File: config.mk
export PLATFORM = ihp-sg13g2
export DESIGN_NAME = mem_port_arbiter
export DESIGN_NICKNAME = d
export VERILOG_FILES = /design/src/rtl/mem_port_arbiter_pkg.sv /design/src/rtl/mem_port_arbiter_arb_priority.sv /design/src/rtl/mem_port_arbiter_checker.sv /design/src/rtl/mem_port_arbiter.sv
export SDC_FILE = /design/constraint.sdc
export NUM_CORES = 1
export LEC_CHECK = 0
export ABC_AREA = 1
export BUFFER_PORTS_ARGS = -buffer_cell sg13g2_buf_1
export CAP_MARGIN = 25
export CORE_AREA = 35 35 205 208
export DETAILED_ROUTE_END_ITERATION = 8
export DIE_AREA = 0 0 240 243
export PLACE_DENSITY_LB_ADDON = 0.25
export SYNTH_ARGS = -nofsm -noshare
export SYNTH_HDL_FRONTEND = slang
export SYNTH_SLANG_ARGS = --single-unit
File: constraint.sdc
create_clock -name clk -period 1.1 [get_ports clk]
set_input_delay 0.33 -clock clk [delete_from_list [all_inputs] [get_ports clk]]
set_output_delay 0.33 -clock clk [all_outputs]
set_load 0.01 [all_outputs]
File: src/rtl/mem_port_arbiter_pkg.sv
// Shared types for the I-side / D-side memory port arbiter.
// Holds the cache-line type and the grant-side enum.
package mem_port_arbiter_pkg;

  localparam int ARB_ADDR_W = 16;
  localparam int ARB_LINE_W = 128;

  typedef logic [ARB_LINE_W-1:0] lc3b_c_line;

  typedef enum logic {
    arb_a = 1'b0,
    arb_b = 1'b1
  } lc3b_arb_side;

endpackage

File: src/rtl/mem_port_arbiter_arb_priority.sv
// Round-robin priority pick between the I-side (a) and D-side (b) requesters.
// Pure combinational function of the requests and the previous grant.
module arb_priority
  import mem_port_arbiter_pkg::*;
(
  input  logic         req_a,
  input  logic         req_b,
  input  lc3b_arb_side last_grant,
  output lc3b_arb_side grant,
  output logic         any_req
);

  // On conflict the side that was not served last wins, so neither side starves.
  always_comb begin
    grant   = last_grant;
    any_req = req_a | req_b;
    case ({req_a, req_b})
      2'b10:   grant = arb_a;
      2'b01:   grant = arb_b;
      2'b11:   grant = (last_grant == arb_a) ? arb_b : arb_a;
      default: grant = last_grant;
    endcase
  end

endmodule

File: src/rtl/mem_port_arbiter_checker.sv
// Protocol checks for the memory port arbiter: requesters must hold their
// request while granted, and at most one response is ever issued per cycle.
module mem_port_arbiter_checker (
  input logic clk,
  input logic rst_n,
  input logic gnt_a,
  input logic gnt_b,
  input logic req_a,
  input logic req_b,
  input logic pmem_resp,
  input logic a_resp,
  input logic b_resp
);

  a_hold_req: assert property (@(posedge clk) disable iff (!rst_n)
    (gnt_a && !pmem_resp) |-> req_a);

  b_hold_req: assert property (@(posedge clk) disable iff (!rst_n)
    (gnt_b && !pmem_resp) |-> req_b);

  one_resp: assert property (@(posedge clk) disable iff (!rst_n)
    !(a_resp && b_resp));

  resp_to_granted: assert property (@(posedge clk) disable iff (!rst_n)
    (a_resp |-> gnt_a) and (b_resp |-> gnt_b));

endmodule

File: src/rtl/mem_port_arbiter.sv
// Shares the single physical-memory port between the I-cache (a) and D-cache (b).
// A one-cycle RELEASE state after each response lets the served side drop its request.
module mem_port_arbiter
  import mem_port_arbiter_pkg::*;
#(
  parameter int ADDR_W = 16,
  parameter int LINE_W = 128
) (
  input  logic              clk,
  input  logic              rst_n,
  input  logic              a_read,
  input  logic [ADDR_W-1:0] a_address,
  output logic [LINE_W-1:0] a_rdata,
  output logic              a_resp,
  input  logic              b_read,
  input  logic              b_write,
  input  logic [ADDR_W-1:0] b_address,
  input  logic [LINE_W-1:0] b_wdata,
  output logic [LINE_W-1:0] b_rdata,
  output logic              b_resp,
  output logic              pmem_read,
  output logic              pmem_write,
  output logic [ADDR_W-1:0] pmem_address,
  output logic [LINE_W-1:0] pmem_wdata,
  input  logic [LINE_W-1:0] pmem_rdata,
  input  logic              pmem_resp
);

  typedef enum logic [1:0] {
    IDLE    = 2'd0,
    GRANT_A = 2'd1,
    GRANT_B = 2'd2,
    RELEASE = 2'd3
  } arb_state_e;

  arb_state_e   state_r;
  arb_state_e   state_nxt_s;
  lc3b_arb_side last_grant_r;
  lc3b_arb_side last_grant_nxt_s;
  lc3b_arb_side pick_s;
  logic         any_req_s;
  logic         req_a_s;
  logic         req_b_s;

  assign req_a_s = a_read;
  assign req_b_s = b_read | b_write;

  // Read data is broadcast; only the response pulse qualifies it.
  assign a_rdata = pmem_rdata;
  assign b_rdata = pmem_rdata;

  arb_priority u_arb_priority (
    .req_a      (req_a_s),
    .req_b      (req_b_s),
    .last_grant (last_grant_r),
    .grant      (pick_s),
    .any_req    (any_req_s)
  );

  // State and last-grant registers; reset abandons any transfer in flight.
  always_ff @(posedge clk or negedge rst_n) begin
    if (!rst_n) begin
      state_r      <= IDLE;
      last_grant_r <= arb_a;
    end else begin
      state_r      <= state_nxt_s;
      last_grant_r <= last_grant_nxt_s;
    end
  end

  // Next-state logic and the downstream/response muxes.
  always_comb begin
    state_nxt_s      = state_r;
    last_grant_nxt_s = last_grant_r;
    pmem_read        = 1'b0;
    pmem_write       = 1'b0;
    pmem_address     = {ADDR_W{1'b0}};
    pmem_wdata       = {LINE_W{1'b0}};
    a_resp           = 1'b0;
    b_resp           = 1'b0;
    case (state_r)
      IDLE: begin
        if (any_req_s) begin
          last_grant_nxt_s = pick_s;
          state_nxt_s      = (pick_s == arb_a) ? GRANT_A : GRANT_B;
        end else begin
          state_nxt_s = IDLE;
        end
      end
      GRANT_A: begin
        pmem_read    = a_read;
        pmem_address = a_address;
        if (pmem_resp) begin
          a_resp      = 1'b1;
          state_nxt_s = RELEASE;
        end else begin
          state_nxt_s = GRANT_A;
        end
      end
      GRANT_B: begin
        pmem_address = b_address;
        pmem_wdata   = b_wdata;
        // A write takes precedence when the D-side raises both strobes.
        if (b_write) begin
          pmem_write = 1'b1;
        end else begin
          pmem_read = b_read;
        end
        if (pmem_resp) begin
          b_resp      = 1'b1;
          state_nxt_s = RELEASE;
        end else begin
          state_nxt_s = GRANT_B;
        end
      end
      RELEASE: begin
        state_nxt_s = IDLE;
      end
      default: begin
        state_nxt_s = IDLE;
      end
    endcase
  end

  mem_port_arbiter_checker u_checker (
    .clk       (clk),
    .rst_n     (rst_n),
    .gnt_a     (state_r == GRANT_A),
    .gnt_b     (state_r == GRANT_B),
    .req_a     (req_a_s),
    .req_b     (req_b_s),
    .pmem_resp (pmem_resp),
    .a_resp    (a_resp),
    .b_resp    (b_resp)
  );

endmodule

# After elaboration in Yosys (flattened, before gate mapping)
# Cells that the tools add are included.
dict set report classes {
  n_eq_ne 6
  n_mux 16
  n_bitwise 2
  reduce_logical 2
}
# cell count
set op_table {}
lappend op_table {{128-bit 2-to-1 mux} 1}
lappend op_table {{16-bit one-hot mux with 2 select lines} 1}
lappend op_table {{2-bit equality test, second input constant} 4}
lappend op_table {{1-bit 2-to-1 mux} 8}
lappend op_table {{2-bit one-hot mux with 4 select lines} 1}
lappend op_table {{2-bit 2-to-1 mux} 3}
lappend op_table {{2-bit by 1-bit equality test with 1-bit output, second input constant} 2}
lappend op_table {{1-bit one-hot mux with 3 select lines} 1}
lappend op_table {{2-bit logical NOT} 1}
lappend op_table {{1-bit bitwise OR} 2}
lappend op_table {{1-bit one-hot mux with 2 select lines} 1}
lappend op_table {{2-bit AND reduction} 1}
dict set report totals {
  register_bits 3
  in_bits 294
  out_inout_bits 404
  wordCells 28
}

# Depth between registers and ports, before layout
# Gate-level depths: netlist of the first run.
dict set report logic_depth {
  depth_word 6
  mapped_depth 6
  depth_no_buf 6
}

# Cells and area by module
# From an unflattened synthesis of the first run, not the netlist that was laid out.
dict set report hier_totals {
  cells_unflattened 483
  hier_area_um2 4202.2
}
# module instances cells_each area_per_inst_um2 seq_area_each_um2
set by_module_without_submodules {}
lappend by_module_without_submodules {mem_port_arbiter 1 477 4142.3 147.0}
lappend by_module_without_submodules {arb_priority 1 6 59.9 0.0}

# Least setup slack after synthesis of the first run
# No wires, ideal clock.
dict set report synth_timing {
  kind {register -> output}
  from {reg state_r[1]}
  to {out pmem_write}
  arrival_ns 0.681
  required_ns 0.770
  slack_ns 0.089
  path_stages_with_launch 7
  path_buffers 2
  path_cell_list {dfrbpq_1 inv_1 nor2_2 inv_4 buf_8 buf_8 nor2_2}
}
dict set report synth_between {
  elab_chain_cells 2
}
# element line
set synth_lines {}
lappend synth_lines {{start: declaration} mem_port_arbiter.sv:36} ;# arb_state_e state_r;
lappend synth_lines {{start signal: assignment} mem_port_arbiter.sv:66} ;# state_r <= state_nxt_s;
lappend synth_lines {{2-bit equality test} mem_port_arbiter.sv:81} ;# case (state_r)
lappend synth_lines {{1-bit 2-to-1 mux} mem_port_arbiter.sv:81}
lappend synth_lines {{end: declaration} mem_port_arbiter.sv:22} ;# output logic pmem_write,
# Every way passes these cells.

# Worst setup path in the final report of the first run
dict set report layout_timing {
  from {reg state_r[1]}
  to {out pmem_address[5]}
}
dict set report layout_between {
  elab_chain_cells 2
  word_cells_on_any_way 3
  cone_classes {eq/ne (2); mux (1)}
}
# element line
set layout_lines {}
lappend layout_lines {{2-bit equality test or 2-bit by 1-bit equality test with 1-bit output (tied branches)} mem_port_arbiter.sv:81}
lappend layout_lines {{16-bit one-hot mux with 2 select lines (*)} mem_port_arbiter.sv:81}
lappend layout_lines {{end: declaration} mem_port_arbiter.sv:23} ;# output logic [ADDR_W-1:0] pmem_address,
# Mark *: on every way between the ends. The rest lies on a longest branch, timed or not.

==> impl_metrics.csv, run 1 <==
group,metric,value,unit
place,routabilityCongestion,0.6292,
critical_path,critPathTopFamily,"buffers and inverters",
pwr,power_density,967.6,mW/mm2
timing,setup_violations,141,
timing,fin_crit,1211,ps
global_route,first_global_vias,3256,
yosys,synth_area_leaders,"buf_1 42%, nor2b_2 29%, nor2b_1 6.2%, buf_8 5.9%, nand2_1 4.3%",
timing,rsz0062_at_grt,"yes",
clock_tree,numCtsBuffers,3,
timing,worst_slack,-110.9,ps
place,portBuffers,313,
cells_and_area,area_growth,36.24,%
global_route,grt_pass1_wl,35210,um
timing,hold_slack,288.1,ps
detailed_routing,vias,2922,
outcome,status,"finished, violations left",
timing,drv_fanout,0,
yosys,synth.distinct_cells,15,
critical_path,endpoint_kind,"output pin",
clock_tree,h-tree-depth,1,
clock_tree,clk_pin_slew,20,ps
global_route,track_usage,5.981,%
cells_and_area,nets,869,
timing,fmaxAchievable,825.8,MHz
floorplanning,design.core.area,0.02890,mm2
floorplanning,die_h,243,um
detailed_routing,avgRoutedWirePerCell,49.40,um
yosys,syn_area_per_cell,9.170,um2
detailed_routing,first_pass_iters,4,
critical_path,slowest_stage,"dfrbpq_2",
yosys,synth_cells,481,
floorplanning,io-pin-count,698,
floorplanning,start_util,15.26,%
clock_tree,cts.root.buffer_cell,"buf_8",
global_route,grt-ovfl-total,0,
min_path,min_path_type,"register to register",
detailed_routing,viasPerCell,5.082,
critical_path,crit_type,"register to output pin",
pwr,finalPower,5.815,mW
global_route,antenna_found_initial,1,
critical_path,crit_chain,"buf_1, buf_2, nor2_2, inv_4, buf_8, o21ai_1, buf_2",
floorplanning,row_count,45,
critical_path,crit_arrival,880,ps
detailed_routing,ant_nets,0,
yosys,yosysTopAreaCell,"buf_1",
yosys,synth_seq_cells,3,
clock_tree,cts_tree,"done",
floorplanning,die_area,0.05832,mm2
yosys,syn-num-nets,775,
timing,hold_violations,0,
timing,skew,0.7441,ps
yosys,syn_area,0.004411,mm2
floorplanning,fp.dieW,240,um
critical_path,slowest_delay,180,ps
clock_tree,clk_latency,120,ps
yosys,yosys_warnings,1,
place,dpl_worst_slack,-84.25,ps
yosys,synth_top_area_share,42.12,%
timing,tightest_slew,119.8,ps
pwr,ir_worst_vdd,7.915,mV
clock_tree,cts_num_sinks,3,
timing,maxSlewViolCount,0,
floorplanning,tap_cells,0,
detailed_routing,drc,0,
critical_path,cp_common_cell,"buf_2",
clock_tree,cts_buffer_depth,2,
critical_path,cp_data_required_time,770,ps
detailed_routing,drt_iter0_drc,109,
critical_path,startpoint_type,"register",
yosys,ys_seq_area_share,3.332,%
detailed_routing,totalWireLength,28400,um
pwr,p_leak,1470,nW
timing,slew_headroom,95.22,%
cells_and_area,drive_gt1_share,54.18,%
timing,fin_setup_tns,-10100,ps
global_route,grt_max_degree,9,
run,drv_cap,0,
place,dpl.hpwl,26130,um
outcome,failed_checks,"negative setup slack",
critical_path,cp_max_fo,8,
critical_path,cp_num_buf_inv,5,
timing,fin_crit_sh,110.1,%
## cells in the mapped netlist
cell      number
nand3_1        3
buf_8         11
nor2_1         4
nor2_2         2
buf_1        256
inv_4          1
nor2b_1       30
buf_4          1
nand2_1       26
dfrbpq_1       3
nor2b_2       99
a21oi_1        1
buf_2          4
inv_1         23
o21ai_1       17
## cell families (layout without fill, tap and decap cells)
logic type             Yosys count  count (layout)  share of synthesized area (%)
buffers and inverters          296             389                          52.24
and+or+nand+nor                164             164                          40.72
AOI/OAI and AO/OA               18              18                          3.702
DFF                              3               3                          3.332
other                            0               1                              0
## through the flow
stage	area (um2)	utilization (%)	instances
5_1_grt	6004	20.77	574
4_1_cts	5815	20.12	572
2_1_floorplan	4411	-	481
6_report	6009	20.79	575
3_5_place_dp	4883	16.89	558
3_3_place_gp	4883	16.89	558
## registers in the layout, indices dropped and copies added, names as in the netlist
name,flops
last_grant_r,1
state_r,2
## per-layer routing
metal | vias up | wire length [um] | track usage (%)
Metal4 | 6 | 178 | 0.1631
Metal5 | - | 154 | 0.1118
Metal2 | 1507 | 12100 | 10.87
Metal1 | 1365 | - | -
Metal3 | 44 | 15970 | 12.51
## tightest hold or removal path, delay by kind of cell, from the launching register on
kind / cells / cell delay [ps]
DFF: 1 / 170
and+or+nand+nor: 2 / 80
## report_power, final
part           internal [mW]  switching [mW]  total [mW]
clock network          0.202          0.0538       0.257
logic                   2.77            2.53        5.30
registers              0.234          0.0218       0.256
## layout make-up
cell class | instances | area, um2
inverters | 24 | 145.2
multi-input cells | 182 | 2029
clock inverters | 1 | 5.443
clock buffers | 3 | 70.76
diodes | 1 | 5.443
flip-flops and latches | 3 | 150.6
repair buffers | 361 | 3603
fillers | 2166 | 22890
## repair_timing
item                                    4_1_cts  5_1_grt
endpoints found under the setup margin      148      148
cloned                                        0        0
setup buffers                                10        4
pin swaps                                     1        3
gates resized for setup                     213       25
hold buffers                                  0        0
## path summary, 6_finish.rpt
check | slack [ps] | start | to | depth (start not counted)
worst min-delay path | 290 | last_grant_r | last_grant_r | 2
min in group asynchronous | 430 | rst_n | state_r[1] | 1
max in group asynchronous | 650 | rst_n | state_r[0] | 1
worst max-delay path | -110 | state_r[1] | pmem_address[5] | 7
worst max register to register | 280 | state_r[1] | state_r[1] | 7
worst min register to register | 290 | last_grant_r | last_grant_r | 2
## cells in the final DEF, fill, tap and decap left out
master,n
nand2_1,9
buf_4,8
o21ai_1,17
inv_4,2
nand3_1,3
nor2_1,3
buf_8,20
inv_2,2
buf_1,179
nor2b_1,29
inv_1,21
antennanp,1
nor2_2,3
nand2_2,17
buf_2,147
buf_16,10
dfrbpq_2,2
a21oi_1,1
dfrbpq_1,1
nor2b_2,100
No activity file was read; power rests on OpenSTA's default activity.
==> run 2, diff against run 1 <==
Settings changed: CORE_AREA 35 35 205 208 to 35 35 203 206, DIE_AREA 0 0 240 243 to 0 0 238 241.
Clock period 1.1 ns to 1.49 ns, I/O delays scaled along.
==> impl_metrics.csv, run 2 (synthesis results as in run 1) <==
group,metric,value,unit
detailed_routing,viasPerCell,5.107,
floorplanning,io-pin-count,698,
clock_tree,numCtsBuffers,3,
clock_tree,clk_latency,120,ps
pwr,switchingPower,1.746,mW
detailed_routing,drc,0,
cells_and_area,final_common_cell,"buf_1",
floorplanning,start_util,15.83,%
min_path,whs_path_depth,2,
clock_tree,cts_buffer_depth,2,
timing,setup_violations,0,
clock_tree,postCtsHoldBufs,0,
cells_and_area,largest_reg_flops,2,
pwr,p_sw_share,55.82,%
cells_and_area,seqCellArea,148.8,um2
place,portBuffers,313,
cells_and_area,n_antenna_cell,0,
outcome,status,"finished clean",
cells_and_area,fin_area,0.004975,mm2
critical_path,slowest_delay,190,ps
timing,fmaxAchievable,697.6,MHz
cells_and_area,drive_gt1_share,24.69,%
floorplanning,row_count,44,
detailed_routing,ant_nets,0,
cells_and_area,nets,854,
global_route,grt-ovfl-total,0,
detailed_routing,totalWireLength,28350,um
timing,hold_violations,0,
min_path,min_path_type,"register to register",
cells_and_area,regMostFlops,"state_r",
detailed_routing,vias,2855,
pwr,p_leak,1442,nW
critical_path,startpoint_type,"register",
detailed_routing,metal3_wirelength,15740,um
critical_path,cp_data_required_time,1040,ps
global_route,track_usage,6.103,%
floorplanning,tap_cells,0,
critical_path,reg2reg_depth,8,
detailed_routing,drt_iter0_drc,165,
run,drv_cap,0,
place,dpl_cell_area,0.004795,mm2
timing,rsz0062_at_grt,"yes",
floorplanning,design.core.area,0.02786,mm2
critical_path,endpoint_kind,"output pin",
cells_and_area,n_fill_cell,2111,
floorplanning,die_h,241,um
clock_tree,h-tree-depth,1,
timing,slew_headroom,91.75,%
timing,fin_crit_sh,96.20,%
clock_tree,clk_pin_slew,20,ps
pwr,finalPower,3.128,mW
timing,skew,1.082,ps
critical_path,crit_type,"register to output pin",
detailed_routing,avgRoutedWirePerCell,50.72,um
critical_path,slowest_stage,"dfrbpq_2",
clock_tree,cts_tree,"done",
global_route,grt_max_degree,9,
cells_and_area,fin_util,17.86,%
clock_tree,cts_num_sinks,3,
cells_and_area,final_cell_mix,"318 x buf_1, 100 x nor2b_2, 29 x nor2b_1",
detailed_routing,wl_metal4,414,um
pwr,seqPwrFrac,6.0,%
pwr,comb_power_share,87.9,%
place,routabilityCongestion,0.6542,
critical_path,crit_arrival,990,ps
detailed_routing,top_layer,"Metal5",
clock_tree,cts.root.buffer_cell,"buf_8",
pwr,p_int,1.381,mW
place,dpl.hpwl,26640,um
pwr,ir_worst_vdd,11.83,mV
global_route,antenna_found_initial,0,
pwr,power_density,628.8,mW/mm2
global_route,first_global_vias,3150,
timing,tightest_slew,207.0,ps
global_route,grt_pass1_wl,35260,um
timing,fin_crit,1433,ps
cells_and_area,reg_top3,"state_r (2), last_grant_r (1)",
critical_path,crit_chain,"inv_2, nor2_2, inv_4, buf_8, buf_4, buf_2, nor2b_2, buf_1",
timing,drv_fanout,0,
floorplanning,die_area,0.05736,mm2
critical_path,cp_max_fo,8,
floorplanning,fp.dieW,238,um
detailed_routing,wl_metal2,12100,um
cells_and_area,multiInputGateArea,0.001967,mm2
pwr,p_clk_share,6.0,%
timing,maxSlewViolCount,0,
cells_and_area,area_growth,12.79,%
detailed_routing,first_pass_iters,4,
==> run 2: cell count changes in the layout (fill, tap and decap cells not counted), moves of 10 or more <==
cell,delta
buf_16,-10
nand2_1,+17
buf_8,-14
buf_1,+139
buf_2,-129
nand2_2,-17
==> run 2: area by class of cell <==
class,instances,area share [%]
inverter,24,2.808
clock inverter,1,0.1094
clock buffer,3,1.422
multi-input combinational,182,39.53
sequential,3,2.991
timing repair buffer,346,53.14
==> run 2: power groups by stage <==
stage,registers [mW],logic [mW],clock network [mW]
floorplan,0.181,1.84,0
global placement,0.185,2.72,0
detailed placement,0.183,2.68,0
CTS,0.183,2.71,0.190
global route,0.192,3.05,0.197
finish,0.189,2.75,0.189
==> run 2: what timing repair did <==
item | in CTS | in global routing
setup buffers | 0 | 2
setup endpoints to repair | 15 | 93
gates resized for setup | 4 | 27
pin swaps | 0 | 1
==> run 2: through the flow <==
stage | std cells | TNS [ps] | hold slack, ps | worst slack, ps
2_1_floorplan | 481 | 0 | 265.1 | 361.6
3_3_place_gp | 553 | 0 | 289.0 | 71.15
3_5_place_dp | 553 | 0 | 288.6 | 86.72
4_1_cts | 557 | 0 | 293.7 | 2.153
5_1_grt | 559 | -59.60 | 317.6 | -10.69
6_report | 559 | 0 | 290.4 | 56.60
==> run 2: worst paths after layout <==
path	slack (ps)	end	start
setup / recovery	60	pmem_wdata[58]	state_r[1]
setup reg to reg	620	state_r[0]	state_r[1]
hold / removal	290	last_grant_r	last_grant_r
min in group asynchronous	550	last_grant_r	rst_n
max in group asynchronous	920	state_r[1]	rst_n
hold reg to reg	290	last_grant_r	last_grant_r
==> run 2: layer usage <==
metal | vias to the layer above | global-route usage (%)
Metal1 | 1332 | -
Metal2 | 1454 | 11.49
Metal3 | 67 | 12.37
Metal4 | 2 | 0.3073
Metal5 | - | 0.08315
==> run 2: critical path, delay by kind of cell, from the launching register on <==
family | cells | cell delay [ps]
buffers and inverters | 6 | 530
DFF | 1 | 190
and+or+nand+nor | 2 | 140
==> run 3, diff against run 2 <==
Clock period 1.49 ns to 1.7 ns, I/O delays scaled along.
==> impl_metrics.csv, run 3 (synthesis results as in run 1) <==
group,metric,value,unit
detailed_routing,totalWireLength,28450,um
cells_and_area,final_cells,556,
floorplanning,start_util,15.83,%
clock_tree,cts_buffer_depth,2,
critical_path,slowest_delay,190,ps
cells_and_area,regMostFlops,"state_r",
floorplanning,tap_cells,0,
pwr,comb_power_share,87.5,%
detailed_routing,vias,2807,
global_route,track_usage,6.104,%
place,routabilityCongestion,0.6581,
cells_and_area,n_fill_cell,2124,
place,dpl.cell_count,550,
timing,hold_slack,293.2,ps
outcome,status,"finished clean",
pwr,ir_worst_vdd,2.906,mV
timing,hold_violations,0,
cells_and_area,reg_top3,"state_r (2), last_grant_r (1)",
timing,setup_violations,0,
timing,skew,0.02021,ps
critical_path,endpoint_kind,"output pin",
timing,fin_crit_sh,93.61,%
cells_and_area,fin_util,17.36,%
cells_and_area,nets,851,
critical_path,crit_chain,"inv_1, nor2_2, inv_4, buf_2, buf_1, nor2b_2, buf_1",
critical_path,crit_type,"register to output pin",
critical_path,cp_max_fo,8,
global_route,grt-ovfl-total,0,
cells_and_area,drive_gt1_share,21.22,%
critical_path,cp_num_buf_inv,5,
min_path,min_path_type,"register to register",
pwr,p_leak,1449,nW
timing,slew_headroom,89.86,%
pwr,switchingPower,1.522,mW
floorplanning,row_count,44,
timing,maxSlewViolCount,0,
clock_tree,cts_num_sinks,3,
detailed_routing,viasPerCell,5.049,
clock_tree,clk_pin_slew,20,ps
run,drv_cap,0,
pwr,seqPwrFrac,6.2,%
critical_path,startpoint_type,"register",
clock_tree,numCtsBuffers,3,
pwr,p_sw_share,58.50,%
critical_path,crit_arrival,1080,ps
global_route,grt_pass1_wl,35220,um
pwr,power_density,537.7,mW/mm2
detailed_routing,drt_iter0_drc,137,
floorplanning,die_h,241,um
pwr,p_int,1.078,mW
detailed_routing,avgRoutedWirePerCell,51.17,um
clock_tree,postCtsHoldBufs,0,
clock_tree,clk_latency,120,ps
floorplanning,fp.dieW,238,um
cells_and_area,fin_area,0.004837,mm2
clock_tree,cts.root.buffer_cell,"buf_8",
place,dpl_worst_slack,156.7,ps
cells_and_area,n_antenna_cell,0,
global_route,first_global_vias,3059,
critical_path,critPathTopFamily,"buffers and inverters",
cells_and_area,area_growth,9.667,%
pwr,finalPower,2.601,mW
critical_path,cp_common_cell,"buf_1",
floorplanning,design.core.area,0.02786,mm2
place,portBuffers,313,
cells_and_area,final_common_cell,"buf_1",
detailed_routing,first_pass_iters,4,
detailed_routing,ant_nets,0,
timing,tightest_slew,254.3,ps
timing,fmaxAchievable,628.4,MHz
floorplanning,die_area,0.05736,mm2
pwr,p_clk_share,6.3,%
cells_and_area,largest_reg_flops,2,
timing,fin_crit,1591,ps
cells_and_area,final_cell_mix,"330 x buf_1, 99 x nor2b_2, 30 x nor2b_1",
detailed_routing,drc,0,
clock_tree,cts_tree,"done",
critical_path,slowest_stage,"buf_1",
global_route,antenna_found_initial,1,
critical_path,cp_data_required_time,1190,ps
global_route,grt_max_degree,9,
timing,worst_slack,108.7,ps
timing,drv_fanout,0,
timing,rsz0062_at_grt,"yes",
clock_tree,h-tree-depth,1,
place,dpl_cell_area,0.004732,mm2
floorplanning,io-pin-count,698,
place,dpl.hpwl,26680,um
timing,fin_setup_tns,0,ps
==> run 3: cell type report <==
cell class,instances,area [um2],share of cell area [%]
repair buffers,343,2518,52.06
flip-flops and latches,3,147.0,3.038
multi-input cells,182,1960,40.51
clock buffers,3,70.76,1.463
clock inverters,1,5.443,0.1125
inverters,24,136.1,2.813
==> run 3: final timing paths <==
| path | from | endpoint | slack (ps) | cells after the start |
|---|---|---|---|---|
| max reg2reg | state_r[1] | state_r[0] | 800 | 7 |
| min | last_grant_r | last_grant_r | 290 | 2 |
| min reg2reg | last_grant_r | last_grant_r | 290 | 2 |
| max | state_r[1] | pmem_wdata[44] | 110 | 7 |
| min in group asynchronous | rst_n | state_r[0] | 600 | 1 |
| max in group asynchronous | rst_n | last_grant_r | 1080 | 1 |
==> run 3: power groups by stage <==
stage	registers, mW	logic (mW)	clock network, mW
final	0.161	2.28	0.164
after global routing	0.164	2.54	0.174
after CTS	0.161	2.32	0.165
after detailed placement	0.162	2.31	0
after global placement	0.161	2.34	0
after floorplan	0.159	1.61	0
==> run 3: what timing repair did <==
| action | CTS | global route |
|---|---|---|
| endpoints found under the setup margin | 0 | 61 |
| resized for setup | 0 | 8 |
| setup buffers | 0 | 2 |
==> run 3: routing by layer <==
metal	wire length (um)	global-route usage, %	share of wire, %
Metal2	12180	11.39	43
Metal3	15990	12.55	56
Metal4	283	0.2923	0.99
Metal5	0	0	0
==> run 3: worst min-delay path, cell delays in order (launching register included) <==
cell and delay (ps):
dfrbpq_1 170, nand2_1 40, nand2_1 40
